===== src/rtl/axi_arb_pkg.sv =====
// Shared types and constants for the two-port AXI4 read arbiter.
package axi_arb_pkg;

    typedef enum logic [1:0] {
        IDLE = 2'd0,
        ADDR = 2'd1,
        DATA = 2'd2
    } arb_state_e;

    localparam int unsigned AXI_LEN_W  = 8;
    localparam int unsigned AXI_RESP_W = 2;

    localparam logic [AXI_RESP_W-1:0] RESP_OKAY   = 2'b00;
    localparam logic [AXI_RESP_W-1:0] RESP_SLVERR = 2'b10;

endpackage


===== src/rtl/rr_arb2.sv =====
// Combinational two-way pick between the fetch (0) and load (1) requesters.
// Build option: define ARB_RR_EN for round-robin ties; otherwise port 1 wins ties.
module rr_arb2 (
    input  logic [1:0] i_req,
    input  logic       i_last_grant,
    output logic       o_winner
);

`ifdef ARB_RR_EN
    // A lone requester wins; on a tie the port that did not win last time goes
    always_comb begin
        if (&i_req) begin
            o_winner = ~i_last_grant;
        end else begin
            o_winner = i_req[1];
        end
    end
`else
    // Fixed priority needs neither the history nor the port 0 request bit
    logic w_unused_inputs;
    assign w_unused_inputs = i_last_grant ^ i_req[0];

    // Port 1 wins whenever it asks; port 0 wins only when alone
    always_comb begin
        o_winner = i_req[1];
    end
`endif

endmodule


===== src/rtl/axi_rd_arbiter.sv =====
// Shares one AXI4 read master between instruction fetch (s0) and data load (s1).
// Only one burst is outstanding; the grant is held from AR acceptance until RLAST.
// Build option: ARB_RR_EN selects round-robin tie-breaking inside rr_arb2.
module axi_rd_arbiter
    import axi_arb_pkg::*;
#(
    parameter int unsigned ADDR_W = 32,
    parameter int unsigned DATA_W = 32,
    parameter int unsigned ID_W   = 4
) (
    input  logic                  ACLK,
    input  logic                  ARESET,
    // Requester 0: instruction fetch
    input  logic                  s0_arvalid,
    output logic                  s0_arready,
    input  logic [ADDR_W-1:0]     s0_araddr,
    input  logic [AXI_LEN_W-1:0]  s0_arlen,
    output logic                  s0_rvalid,
    input  logic                  s0_rready,
    output logic [DATA_W-1:0]     s0_rdata,
    output logic [AXI_RESP_W-1:0] s0_rresp,
    output logic                  s0_rlast,
    // Requester 1: data load
    input  logic                  s1_arvalid,
    output logic                  s1_arready,
    input  logic [ADDR_W-1:0]     s1_araddr,
    input  logic [AXI_LEN_W-1:0]  s1_arlen,
    output logic                  s1_rvalid,
    input  logic                  s1_rready,
    output logic [DATA_W-1:0]     s1_rdata,
    output logic [AXI_RESP_W-1:0] s1_rresp,
    output logic                  s1_rlast,
    // Master AR
    output logic                  m_arvalid,
    input  logic                  m_arready,
    output logic [ADDR_W-1:0]     m_araddr,
    output logic [AXI_LEN_W-1:0]  m_arlen,
    output logic [ID_W-1:0]       m_arid,
    // Master R
    input  logic                  m_rvalid,
    output logic                  m_rready,
    input  logic [DATA_W-1:0]     m_rdata,
    input  logic [AXI_RESP_W-1:0] m_rresp,
    input  logic                  m_rlast,
    input  logic [ID_W-1:0]       m_rid
);

    arb_state_e r_state;
    logic       r_grant;
    logic       r_last_grant;
    logic       w_winner;
    logic [1:0] w_req;
    logic       w_ar_hs;
    logic       w_r_done;

    // With a single outstanding burst the returning ID always matches the grant
    logic w_unused_rid;
    assign w_unused_rid = ^m_rid;

    assign w_req    = {s1_arvalid, s0_arvalid};
    assign w_ar_hs  = m_arvalid & m_arready;
    assign w_r_done = m_rvalid & m_rready & m_rlast;

    rr_arb2 u_rr_arb2 (
        .i_req        (w_req),
        .i_last_grant (r_last_grant),
        .o_winner     (w_winner)
    );

    // Grant FSM: pick in IDLE, hold through AR handshake and the whole burst
    always_ff @(posedge ACLK or posedge ARESET) begin
        if (ARESET) begin
            r_state      <= IDLE;
            r_grant      <= 1'b0;
            r_last_grant <= 1'b1;
        end else begin
            case (r_state)
                IDLE: begin
                    if (|w_req) begin
                        r_grant <= w_winner;
                        r_state <= ADDR;
                    end
                end
                ADDR: begin
                    if (w_ar_hs) begin
                        r_last_grant <= r_grant;
                        r_state      <= DATA;
                    end
                end
                DATA: begin
                    if (w_r_done) begin
                        r_state <= IDLE;
                    end
                end
                default: r_state <= IDLE;
            endcase
        end
    end

    // Route AR from the granted requester and R back to it; everything else idles at zero
    always_comb begin
        m_arvalid  = 1'b0;
        m_araddr   = '0;
        m_arlen    = '0;
        m_arid     = '0;
        m_rready   = 1'b0;
        s0_arready = 1'b0;
        s1_arready = 1'b0;
        s0_rvalid  = 1'b0;
        s1_rvalid  = 1'b0;
        s0_rdata   = '0;
        s1_rdata   = '0;
        s0_rresp   = RESP_OKAY;
        s1_rresp   = RESP_OKAY;
        s0_rlast   = 1'b0;
        s1_rlast   = 1'b0;
        case (r_state)
            ADDR: begin
                m_arid = ID_W'(r_grant);
                if (r_grant) begin
                    m_arvalid  = s1_arvalid;
                    m_araddr   = s1_araddr;
                    m_arlen    = s1_arlen;
                    s1_arready = m_arready;
                end else begin
                    m_arvalid  = s0_arvalid;
                    m_araddr   = s0_araddr;
                    m_arlen    = s0_arlen;
                    s0_arready = m_arready;
                end
            end
            DATA: begin
                if (r_grant) begin
                    m_rready  = s1_rready;
                    s1_rvalid = m_rvalid;
                    s1_rdata  = m_rdata;
                    s1_rresp  = m_rresp;
                    s1_rlast  = m_rlast;
                end else begin
                    m_rready  = s0_rready;
                    s0_rvalid = m_rvalid;
                    s0_rdata  = m_rdata;
                    s0_rresp  = m_rresp;
                    s0_rlast  = m_rlast;
                end
            end
            default: ;
        endcase
    end

endmodule

===== config.mk =====
export PLATFORM = ihp-sg13g2
export DESIGN_NAME = axi_rd_arbiter
export DESIGN_NICKNAME = d
export VERILOG_FILES = /design/src/rtl/axi_arb_pkg.sv /design/src/rtl/rr_arb2.sv /design/src/rtl/axi_rd_arbiter.sv
export SDC_FILE = /design/constraint.sdc
export NUM_CORES = 1
export LEC_CHECK = 0
export BUFFER_PORTS_ARGS = -buffer_cell sg13g2_buf_2
export CAP_MARGIN = 15
export CORE_MARGIN = 22
export CORE_UTILIZATION = 28
export DETAILED_ROUTE_END_ITERATION = 8
export PLACE_DENSITY = 0.79
export SLEW_MARGIN = 25
export SYNTH_ARGS = -nofsm -noshare
export SYNTH_HDL_FRONTEND = slang
export SYNTH_SLANG_ARGS = --single-unit

===== constraint.sdc =====
create_clock -name ACLK -period 0.8 [get_ports ACLK]
set_input_delay 0.04 -clock ACLK [delete_from_list [all_inputs] [get_ports ACLK]]
set_output_delay 0.04 -clock ACLK [all_outputs]
set_load 0.02 [all_outputs]

Word-level counts from Yosys, hierarchy flattened
Cells that the tools add are included.

Register bits after elaboration: 3. Output and inout bits: 120.

Equality and inequality tests: 5. Multiplexer cells: 33. Bitwise logic cells: 3. Reductions and logical operators: 4.

Operators by type and width (count): two-way mux 32 bit (6); two-way mux 1 bit (17); two-way mux 8 bit (2); two-way mux 2 bit (7); != test 2 bit, second input constant (3); one-hot mux 2 bit (3 select lines) (1); AND 1 bit (3); AND reduction 3 bit (1); equality test 2 x 1 -> 1 bit, second input constant (1); equality test 2 bit, second input constant (1); logical NOT 2 bit (1); AND reduction 2 bit (1); OR reduction 2 bit (1).

Logic depth before layout (Yosys ltp)
Gate-level depths: netlist of the first run.

Depth in word-level cells: 6. Mapped depth: 5. Depth with buffers taken out: 3.

By module
From an unflattened synthesis of the first run, not the netlist that was laid out.

Cells, all modules: 246. Area total of the unflattened synthesis: 2360.5 um^2.

Modules (own cells, without submodules): axi_rd_arbiter (instances 1, cells each 245, area an instance 2353.3 um^2); rr_arb2 (instances 1, cells each 1, area an instance 7.3 um^2).

Least setup slack after synthesis of the first run
OpenSTA, ideal clock, no wires.

Path type: reg2out. From: register r_state[0]. To: output s0_rdata[10]. Data arrival time: 765 ps. Slack: -5 ps. Cell stages (with the launch flop): 5. Path buffers: 1. Cells stage by stage: dfrbpq_1 -> nand2b_2 -> nor2_2 -> buf_8 -> and2_1.

Cells in the longest elaborated chain, start to end: 2.

RTL lines: from (decl) (line axi_rd_arbiter.sv:48) `arb_state_e r_state;`; from (signal assigned) (line axi_rd_arbiter.sv:73) `r_state <= IDLE;`; from (signal assigned) (line axi_rd_arbiter.sv:81) `r_state <= ADDR;`; from (signal assigned) (line axi_rd_arbiter.sv:87) `r_state <= DATA;`; equality test 2 bit (line axi_rd_arbiter.sv:117) `case (r_state)`; two-way mux 32 bit (line axi_rd_arbiter.sv:117); to (decl) (line axi_rd_arbiter.sv:20) `output logic [DATA_W-1:0] s0_rdata,`.

Every way passes these cells.

Worst setup path after layout of the first run
Same ends and word-level chain as after synthesis.

==> impl_metrics.sql, run 1 <==
INSERT INTO impl_metrics (metric_group, metric, value, unit) VALUES
('run_status', 'outcome', 'finished, violations left', ''),
('sta', 'clock.fmax', '963', 'MHz'),
('worst_setup_path', 'critPathRequiredTime', '0.76', 'ns'),
('route', 'avg_wl_per_cell', '38.6', 'um'),
('worst_setup_path', 'cp_max_fo', '6', ''),
('layout', 'insertedDiodeCount', '0', ''),
('layout', 'finish.utilization', '91.8', '%'),
('layout', 'drive_gt1_share', '70.7', '%'),
('sta', 'timing.max_slew.rel_slack', '93.6', '%'),
('sta', 'setup_violations', '119', ''),
('worst_hold_path', 'worst_hold_path_type', 'input pin to flop', ''),
('sta', 'fanout_violations', '0', ''),
('route', 'routed_wl', '20200', 'um'),
('run_status', 'failed_checks', 'setup timing', ''),
('worst_setup_path', 'worst_ep_arrival_time', '1.00', 'ns'),
('power_and_ir_drop', 'power', '9.20', 'mW'),
('job', 'cap_viol_max_count', '0', ''),
('worst_setup_path', 'startpoint', 'r_state[0]', ''),
('sta', 'worst-slew-pin-transition', '0.161', 'ns'),
('floorplan', 'core_area', '7800', 'um2'),
('place', 'dpl.cell_count', '502', ''),
('synth', 'post_synth.cell_area_avg', '9.41', 'um2'),
('route', 'dr_wl_metal3', '7870', 'um'),
('worst_setup_path', 'critical_path_startpoint_category', 'flop', ''),
('route', 'drt-initial-drc-count', '297', ''),
('floorplan', 'initial_util', '29.2', '%'),
('route', 'metal2_length', '10300', 'um'),
('worst_hold_path', 'hold_start', 'm_arready', ''),
('synth', 'ys_types', '20', ''),
('clock_tree', 'htree_levels', '1', ''),
('route', 'total_number_of_vias', '3017', ''),
('global_routing', 'global_route_wire_length_before_repair', '22500', 'um'),
('route', 'remaining_drc_errors', '0', ''),
('clock_tree', 'cts_made_buffers', '3', ''),
('floorplan', 'num_tap_cells', '0', ''),
('clock_tree', 'ctsRootBufferMaster', 'sg13g2_buf_4', ''),
('sta', 'finalWorstPathRequiredPeriod', '1.04', 'ns'),
('place', 'detailedPlace.worstSlack', '-0.123', 'ns'),
('synth', 'yosys_register_bits', '3', ''),
('global_routing', 'grt_start_max_net_pins', '9', ''),
('synth', 'syn-cell-area', '2280', 'um2'),
('power_and_ir_drop', 'power.static_leakage', '185', 'nW'),
('layout', 'final_cells', '523', ''),
('route', 'first_pass_iters', '4', ''),
('place', 'dp_hpwl', '12200', 'um'),
('global_routing', 'grtUsageTotal', '12.0', '%'),
('sta', 'timing.clock.skew', '0.000189', 'ns'),
('sta', 'timing_hold_violations_final', '0', ''),
('route', 'route.antenna.remaining_nets', '0', ''),
('worst_setup_path', 'critPathKind', 'flop to output port', ''),
('power_and_ir_drop', 'cellPowerDensity', '1280', 'nW/um2'),
('global_routing', 'grt_pass1_vias', '2588', ''),
('sta', 'setup_tns', '-21.51', 'ns'),
('synth', 'ys_seq_area_share', '6.45', '%'),
('clock_tree', 'worst_setup_hold_path_clk_slew', '0.03', 'ns'),
('power_and_ir_drop', 'irDropWorstVdd', '14200', 'uV'),
('clock_tree', 'worst_case_clock_buffer_depth', '2', ''),
('floorplan', 'die_span_in_x', '134', 'um'),
('synth', 'syn_inst', '242', ''),
('synth', 'synthesis.yosys.warnings', '1', ''),
('place', 'place.port_buffers', '239', ''),
('place', 'postPlaceCellArea', '4640', 'um2'),
('sta', 'finalMaxSlewViolations', '0', ''),
('floorplan', 'top_level_ports', '247', ''),
('sta', 'whs', '0.0924', 'ns'),
('global_routing', 'initial_antenna_violation_count', '0', ''),
('worst_setup_path', 'worstReg2RegStart', 'r_grant', ''),
('sta', 'final.period_utilization', '130', '%'),
('floorplan', 'fp.dieArea', '18000', 'um2'),
('place', 'place.gp.congestion', '0.630', ''),
('layout', 'design.final.nets', '651', ''),
('route', 'metal4_wl', '1920', 'um'),
('sta', 'rsz_0062_raised_after_global_routing', 'true', ''),
('layout', 'final_area', '7170', 'um2'),
('global_routing', 'grt-ovfl-total', '0', ''),
('worst_setup_path', 'end_kind', 'output port', ''),
('layout', 'syn2layout_area_growth', '215', '%'),
('clock_tree', 'tritoncts', 'done', ''),
('route', 'routed_via_density', '5.77', ''),
('sta', 'postLayoutSetupSlackWorst', '-0.238', 'ns'),
('clock_tree', 'clk_latency', '0.16', 'ns'),
('clock_tree', 'clock_sinks', '3', ''),
('floorplan', 'num_rows', '23', ''),
('floorplan', 'fp.dieH', '134', 'um');
cell type report:
type                       count  area [um2]
clock inverter                 1        5.44
multi-input combinational    213        2150
timing repair buffer         298        4780
inverter                       2        16.3
tie                            3        21.8
sequential                     3         149
clock buffer                   3        43.5
fill                         166         637
routing by layer:
metal | vias up | share of wire [%] | GRT usage [%]
Metal5 | - | 0.35 | 0
Metal4 | 5 | 9.5 | 0
Metal3 | 208 | 39 | 16.0
Metal2 | 1483 | 51 | 34.3
Metal1 | 1321 | - | -
registers in the layout, indices dropped and copies added (netlist names):
| signal | cells |
|---|---|
| r_grant | 1 |
| r_state | 2 |
final timing paths:
path | endpoint | slack [ns] | cells after the start
max | s0_rdata[10] | -0.24 | 6
min | r_state[1] | 0.09 | 3
max reg2reg | r_state[1] | -0.07 | 6
min reg2reg | r_state[0] | 0.44 | 2
max in group asynchronous | r_state[0] | 0.63 | 2
min in group asynchronous | r_grant | 0.15 | 2
logic make-up (layout without fill, tap and decap cells):
| group | after synthesis | after routing | synth area share, % |
|---|---|---|---|
| AOI/OAI and AO/OA | 43 | 43 | 17.3 |
| buffers and inverters | 25 | 304 | 12.9 |
| DFF | 3 | 3 | 6.45 |
| muxes | 2 | 2 | 1.59 |
| other | 1 | 3 | 0.319 |
| and+or+nand+nor | 168 | 168 | 61.4 |
synthesized netlist by cell type:
cell | instances | area (um2)
sg13g2_nor2_1 | 2 | 14.5
sg13g2_nand2b_1 | 1 | 9.07
sg13g2_mux2_1 | 2 | 36.3
sg13g2_dfrbpq_1 | 3 | 147
sg13g2_nor2_2 | 2 | 21.8
sg13g2_nor2b_1 | 2 | 18.1
sg13g2_buf_8 | 7 | 165
sg13g2_nand3_1 | 1 | 9.07
sg13g2_and3_1 | 4 | 50.8
sg13g2_nand2b_2 | 1 | 14.5
sg13g2_o21ai_1 | 1 | 9.07
sg13g2_a21o_1 | 1 | 12.7
sg13g2_inv_2 | 1 | 7.26
sg13g2_buf_1 | 16 | 116
sg13g2_inv_1 | 1 | 5.44
sg13g2_tielo | 1 | 7.26
sg13g2_nor3_1 | 2 | 18.1
sg13g2_and2_1 | 73 | 662
sg13g2_nand2_1 | 80 | 581
sg13g2_a21oi_1 | 41 | 372
critical path, cell delays in order, from the launching register on:
cell,delay [ns]
sg13g2_dfrbpq_1,0.17
sg13g2_nand2b_2,0.13
sg13g2_nor2_2,0.12
sg13g2_buf_1,0.12
sg13g2_buf_8,0.09
sg13g2_and2_1,0.09
sg13g2_buf_2,0.11
power by group:
part	total [mW]	internal, mW	switching (mW)
Combinational	8.63	4.91	3.72
Clock	0.200	0.140	0.0604
Sequential	0.366	0.305	0.0605
Total	9.20	5.35	3.84
timing repair:
item	CTS	global route
hold buffers	0	0
setup buffers	9	10
resized for setup	147	96
endpoints found under the setup margin	120	120
endpoints found under the hold margin	0	0
pin swaps	57	19
layout by cell type (no fill, tap or decap), drive strengths merged:
master,count
dfrbpq,3
buf,301
and3,4
nor2,4
mux2,2
nand2b,2
o21ai,1
and2,73
a21oi,41
nand3,1
nand2,80
inv,3
tielo,3
nor2b,2
a21o,1
nor3,2
Power figures use the tool's default switching activity.
==> run 2: changes to the inputs <==
--- a/config.mk
+++ b/config.mk
@@ -9,9 +9,11 @@
 export CAP_MARGIN = 15
 export CORE_MARGIN = 22
 export CORE_UTILIZATION = 28
+export CTS_CLUSTER_DIAMETER = 100
 export DETAILED_ROUTE_END_ITERATION = 8
 export PLACE_DENSITY = 0.79
 export SLEW_MARGIN = 25
 export SYNTH_ARGS = -nofsm -noshare
 export SYNTH_HDL_FRONTEND = slang
 export SYNTH_SLANG_ARGS = --single-unit
+export TNS_END_PERCENT = 50
==> constraint.sdc (replaced) <==
create_clock -name ACLK -period 0.8 [get_ports ACLK]
set_input_delay 0.04 -clock ACLK [delete_from_list [all_inputs] [get_ports ACLK]]
set_output_delay 0.04 -clock ACLK [all_outputs]
set_load 0.05 [all_outputs]
==> run 2 against run 1 <==
Against the previous run:
- cell count decreased by 0.38%
- via count increased by 6.3%
- count of clock-buffer cells in the layout stayed put
- register-to-register slack worse by 0.08 ns
- power rose by 16%
- clock skew up 0.0091 ns
- critical path depth unchanged
- highest routed layer unchanged
- the run still ends with setup timing unresolved
- sequential share of layout area about the same
- sequential cell count stayed put
- die area stayed put
==> impl_metrics.sql, run 2 (synthesized netlist as in run 1, its figures left out) <==
INSERT INTO impl_metrics (metric_group, metric, value, unit) VALUES
('worst_setup_path', 'crit_chain', 'nand2b_2 > nor2_2 > buf_2 > buf_8 > and2_1 > buf_8', ''),
('clock_tree', 'post_cts_hold_buffer_count', '0', ''),
('worst_setup_path', 'critPathTopFamily', 'simple AND/OR/NAND/NOR gates', ''),
('place', 'place.port_buffers', '239', ''),
('layout', 'design.final.nets', '649', ''),
('worst_setup_path', 'worst_ep_arrival_time', '1.01', 'ns'),
('floorplan', 'top_level_ports', '247', ''),
('global_routing', 'grtUsageTotal', '13.9', '%'),
('worst_setup_path', 'crit_path_frequent_cell', 'sg13g2_buf_8', ''),
('sta', 'finalWorstPathRequiredPeriod', '1.05', 'ns'),
('floorplan', 'core_area', '7800', 'um2'),
('place', 'place.gp.congestion', '0.637', ''),
('route', 'dr_wl_metal3', '7960', 'um'),
('layout', 'final_area', '7310', 'um2'),
('clock_tree', 'clock_sinks', '3', ''),
('sta', 'clock.fmax', '956', 'MHz'),
('route', 'first_pass_iters', '5', ''),
('layout', 'largestRegisters', 'r_state (2), r_grant (1)', ''),
('route', 'remaining_drc_errors', '0', ''),
('sta', 'timing.clock.skew', '0.00925', 'ns'),
('global_routing', 'initial_antenna_violation_count', '0', ''),
('layout', 'layout_common_cells', 'sg13g2_buf_8, sg13g2_buf_2, sg13g2_nand2_1', ''),
('worst_setup_path', 'timing.critical_path.slowest_cell_delay', '0.19', 'ns'),
('layout', 'filler_cell_count', '145', ''),
('layout', 'top_register', 'r_state', ''),
('job', 'cap_viol_max_count', '0', ''),
('worst_setup_path', 'cpMaxStageDelayCell', 'sg13g2_dfrbpq_2', ''),
('clock_tree', 'clk_latency', '0.17', 'ns'),
('layout', 'most_common_library_cell_in_the_layout_ignoring_fill_and_taps', 'sg13g2_buf_8', ''),
('power_and_ir_drop', 'irDropWorstVdd', '19700', 'uV'),
('route', 'avg_wl_per_cell', '42.2', 'um'),
('clock_tree', 'worst_setup_hold_path_clk_slew', '0.03', 'ns'),
('route', 'total_number_of_vias', '3206', ''),
('worst_setup_path', 'critical_path_startpoint_category', 'flop', ''),
('global_routing', 'grt_start_max_net_pins', '9', ''),
('clock_tree', 'worst_case_clock_buffer_depth', '2', ''),
('worst_setup_path', 'critPathRequiredTime', '0.76', 'ns'),
('route', 'drt-initial-drc-count', '364', ''),
('floorplan', 'initial_util', '29.2', '%'),
('worst_setup_path', 'end_kind', 'output port', ''),
('layout', 'final_cells', '521', ''),
('layout', 'insertedDiodeCount', '0', ''),
('clock_tree', 'tritoncts', 'done', ''),
('sta', 'final.period_utilization', '131', '%'),
('sta', 'whs', '0.127', 'ns'),
('sta', 'timing.max_slew.rel_slack', '93.8', '%'),
('place', 'dp_hpwl', '12800', 'um'),
('route', 'metal4_wl', '2310', 'um'),
('clock_tree', 'htree_levels', '1', ''),
('global_routing', 'grt_pass1_vias', '2839', ''),
('sta', 'fanout_violations', '0', ''),
('global_routing', 'global_route_wire_length_before_repair', '25900', 'um'),
('power_and_ir_drop', 'cellPowerDensity', '1460', 'nW/um2'),
('layout', 'largest_register_ff_count', '2', ''),
('layout', 'syn2layout_area_growth', '221', '%'),
('run_status', 'failed_checks', 'setup timing', ''),
('floorplan', 'fp.dieArea', '18000', 'um2'),
('layout', 'drive_gt1_share', '72.7', '%'),
('global_routing', 'grt-ovfl-total', '0', ''),
('floorplan', 'die_span_in_x', '134', 'um'),
('sta', 'rsz_0062_raised_after_global_routing', 'true', ''),
('route', 'routed_wl', '22000', 'um'),
('clock_tree', 'cts_made_buffers', '3', ''),
('route', 'metal2_length', '11700', 'um'),
('place', 'postPlaceCellArea', '4950', 'um2'),
('sta', 'finalMaxSlewViolations', '0', ''),
('route', 'routed_via_density', '6.15', ''),
('power_and_ir_drop', 'power.static_leakage', '187', 'nW'),
('sta', 'setup_violations', '120', ''),
('place', 'dpl.cell_count', '510', ''),
('sta', 'worst-slew-pin-transition', '0.155', 'ns'),
('worst_setup_path', 'crit_buf_inv', '3', ''),
('run_status', 'outcome', 'finished, violations left', ''),
('worst_hold_path', 'worst_hold_path_type', 'input pin to flop', ''),
('floorplan', 'num_rows', '23', ''),
('sta', 'postLayoutSetupSlackWorst', '-0.246', 'ns'),
('floorplan', 'num_tap_cells', '0', ''),
('sta', 'timing_hold_violations_final', '0', ''),
('worst_setup_path', 'cp_max_fo', '8', ''),
('sta', 'setup_tns', '-23.01', 'ns'),
('clock_tree', 'ctsRootBufferMaster', 'sg13g2_buf_4', ''),
('route', 'route.antenna.remaining_nets', '0', ''),
('worst_setup_path', 'critPathKind', 'flop to output port', ''),
('floorplan', 'fp.dieH', '134', 'um');
-- run 2: cell types whose count changed in the layout (fill, tap and decap cells not counted), sizes merged --
| cell | change |
|---|---|
| buf | -2 |
-- run 2: final timing paths --
kind	start	to	slack (ns)	cells past startpoint
max	r_state[0]	s1_rdata[12]	-0.25	6
min	m_arready	r_state[1]	0.13	3
max reg2reg	r_state[1]	r_grant	-0.15	6
min reg2reg	r_grant	r_grant	0.48	3
max in group asynchronous	ARESET	r_state[0]	0.61	2
min in group asynchronous	ARESET	r_grant	0.15	2
-- run 2: layout make-up --
cell class              count  area, um2  area share, %
repair buffers            296       4910           67.2
multi-input cells         213       2160           29.5
flip-flops and latches      3        152           2.08
clock buffers               3       43.5          0.596
tie cells                   3       21.8          0.298
inverters                   2       16.3          0.223
clock inverters             1       5.44         0.0744
-- run 2: worst register-to-register path, stage delays in order (launching register included) --
cell	delay, ns
sg13g2_dfrbpq_2	0.19
sg13g2_buf_2	0.08
sg13g2_buf_1	0.06
sg13g2_buf_2	0.09
sg13g2_nor2_1	0.13
sg13g2_a21oi_1	0.12
sg13g2_a21o_1	0.16
-- run 2: per-stage QoR --
stage	total power, mW	utilization, %	setup slack, ns
2_1_floorplan	4.26	-	-0.111
3_3_place_gp	6.68	63.4	-0.0932
3_5_place_dp	6.77	63.4	-0.107
4_1_cts	10.0	91.0	-0.202
5_1_grt	11.0	93.7	-0.283
6_report	10.7	93.7	-0.246
-- run 2: repair_timing --
action	in CTS	in global routing
pin swaps	60	7
setup buffers	1	6
setup endpoints to repair	119	120
resized for setup	297	37
-- run 2: routing by layer --
| metal | share of wire [%] | GRT usage, % |
|---|---|---|
| Metal2 | 53 | 39.6 |
| Metal3 | 36 | 17.8 |
| Metal4 | 11 | 1.38 |
| Metal5 | 0.082 | 0 |
-- run 2: power breakdown --
| part | total [mW] | switching (mW) | internal, mW |
|---|---|---|---|
| sequential | 0.364 | 0.0509 | 0.313 |
| clock | 0.236 | 0.0948 | 0.141 |
| combinational | 10.1 | 5.26 | 4.82 |
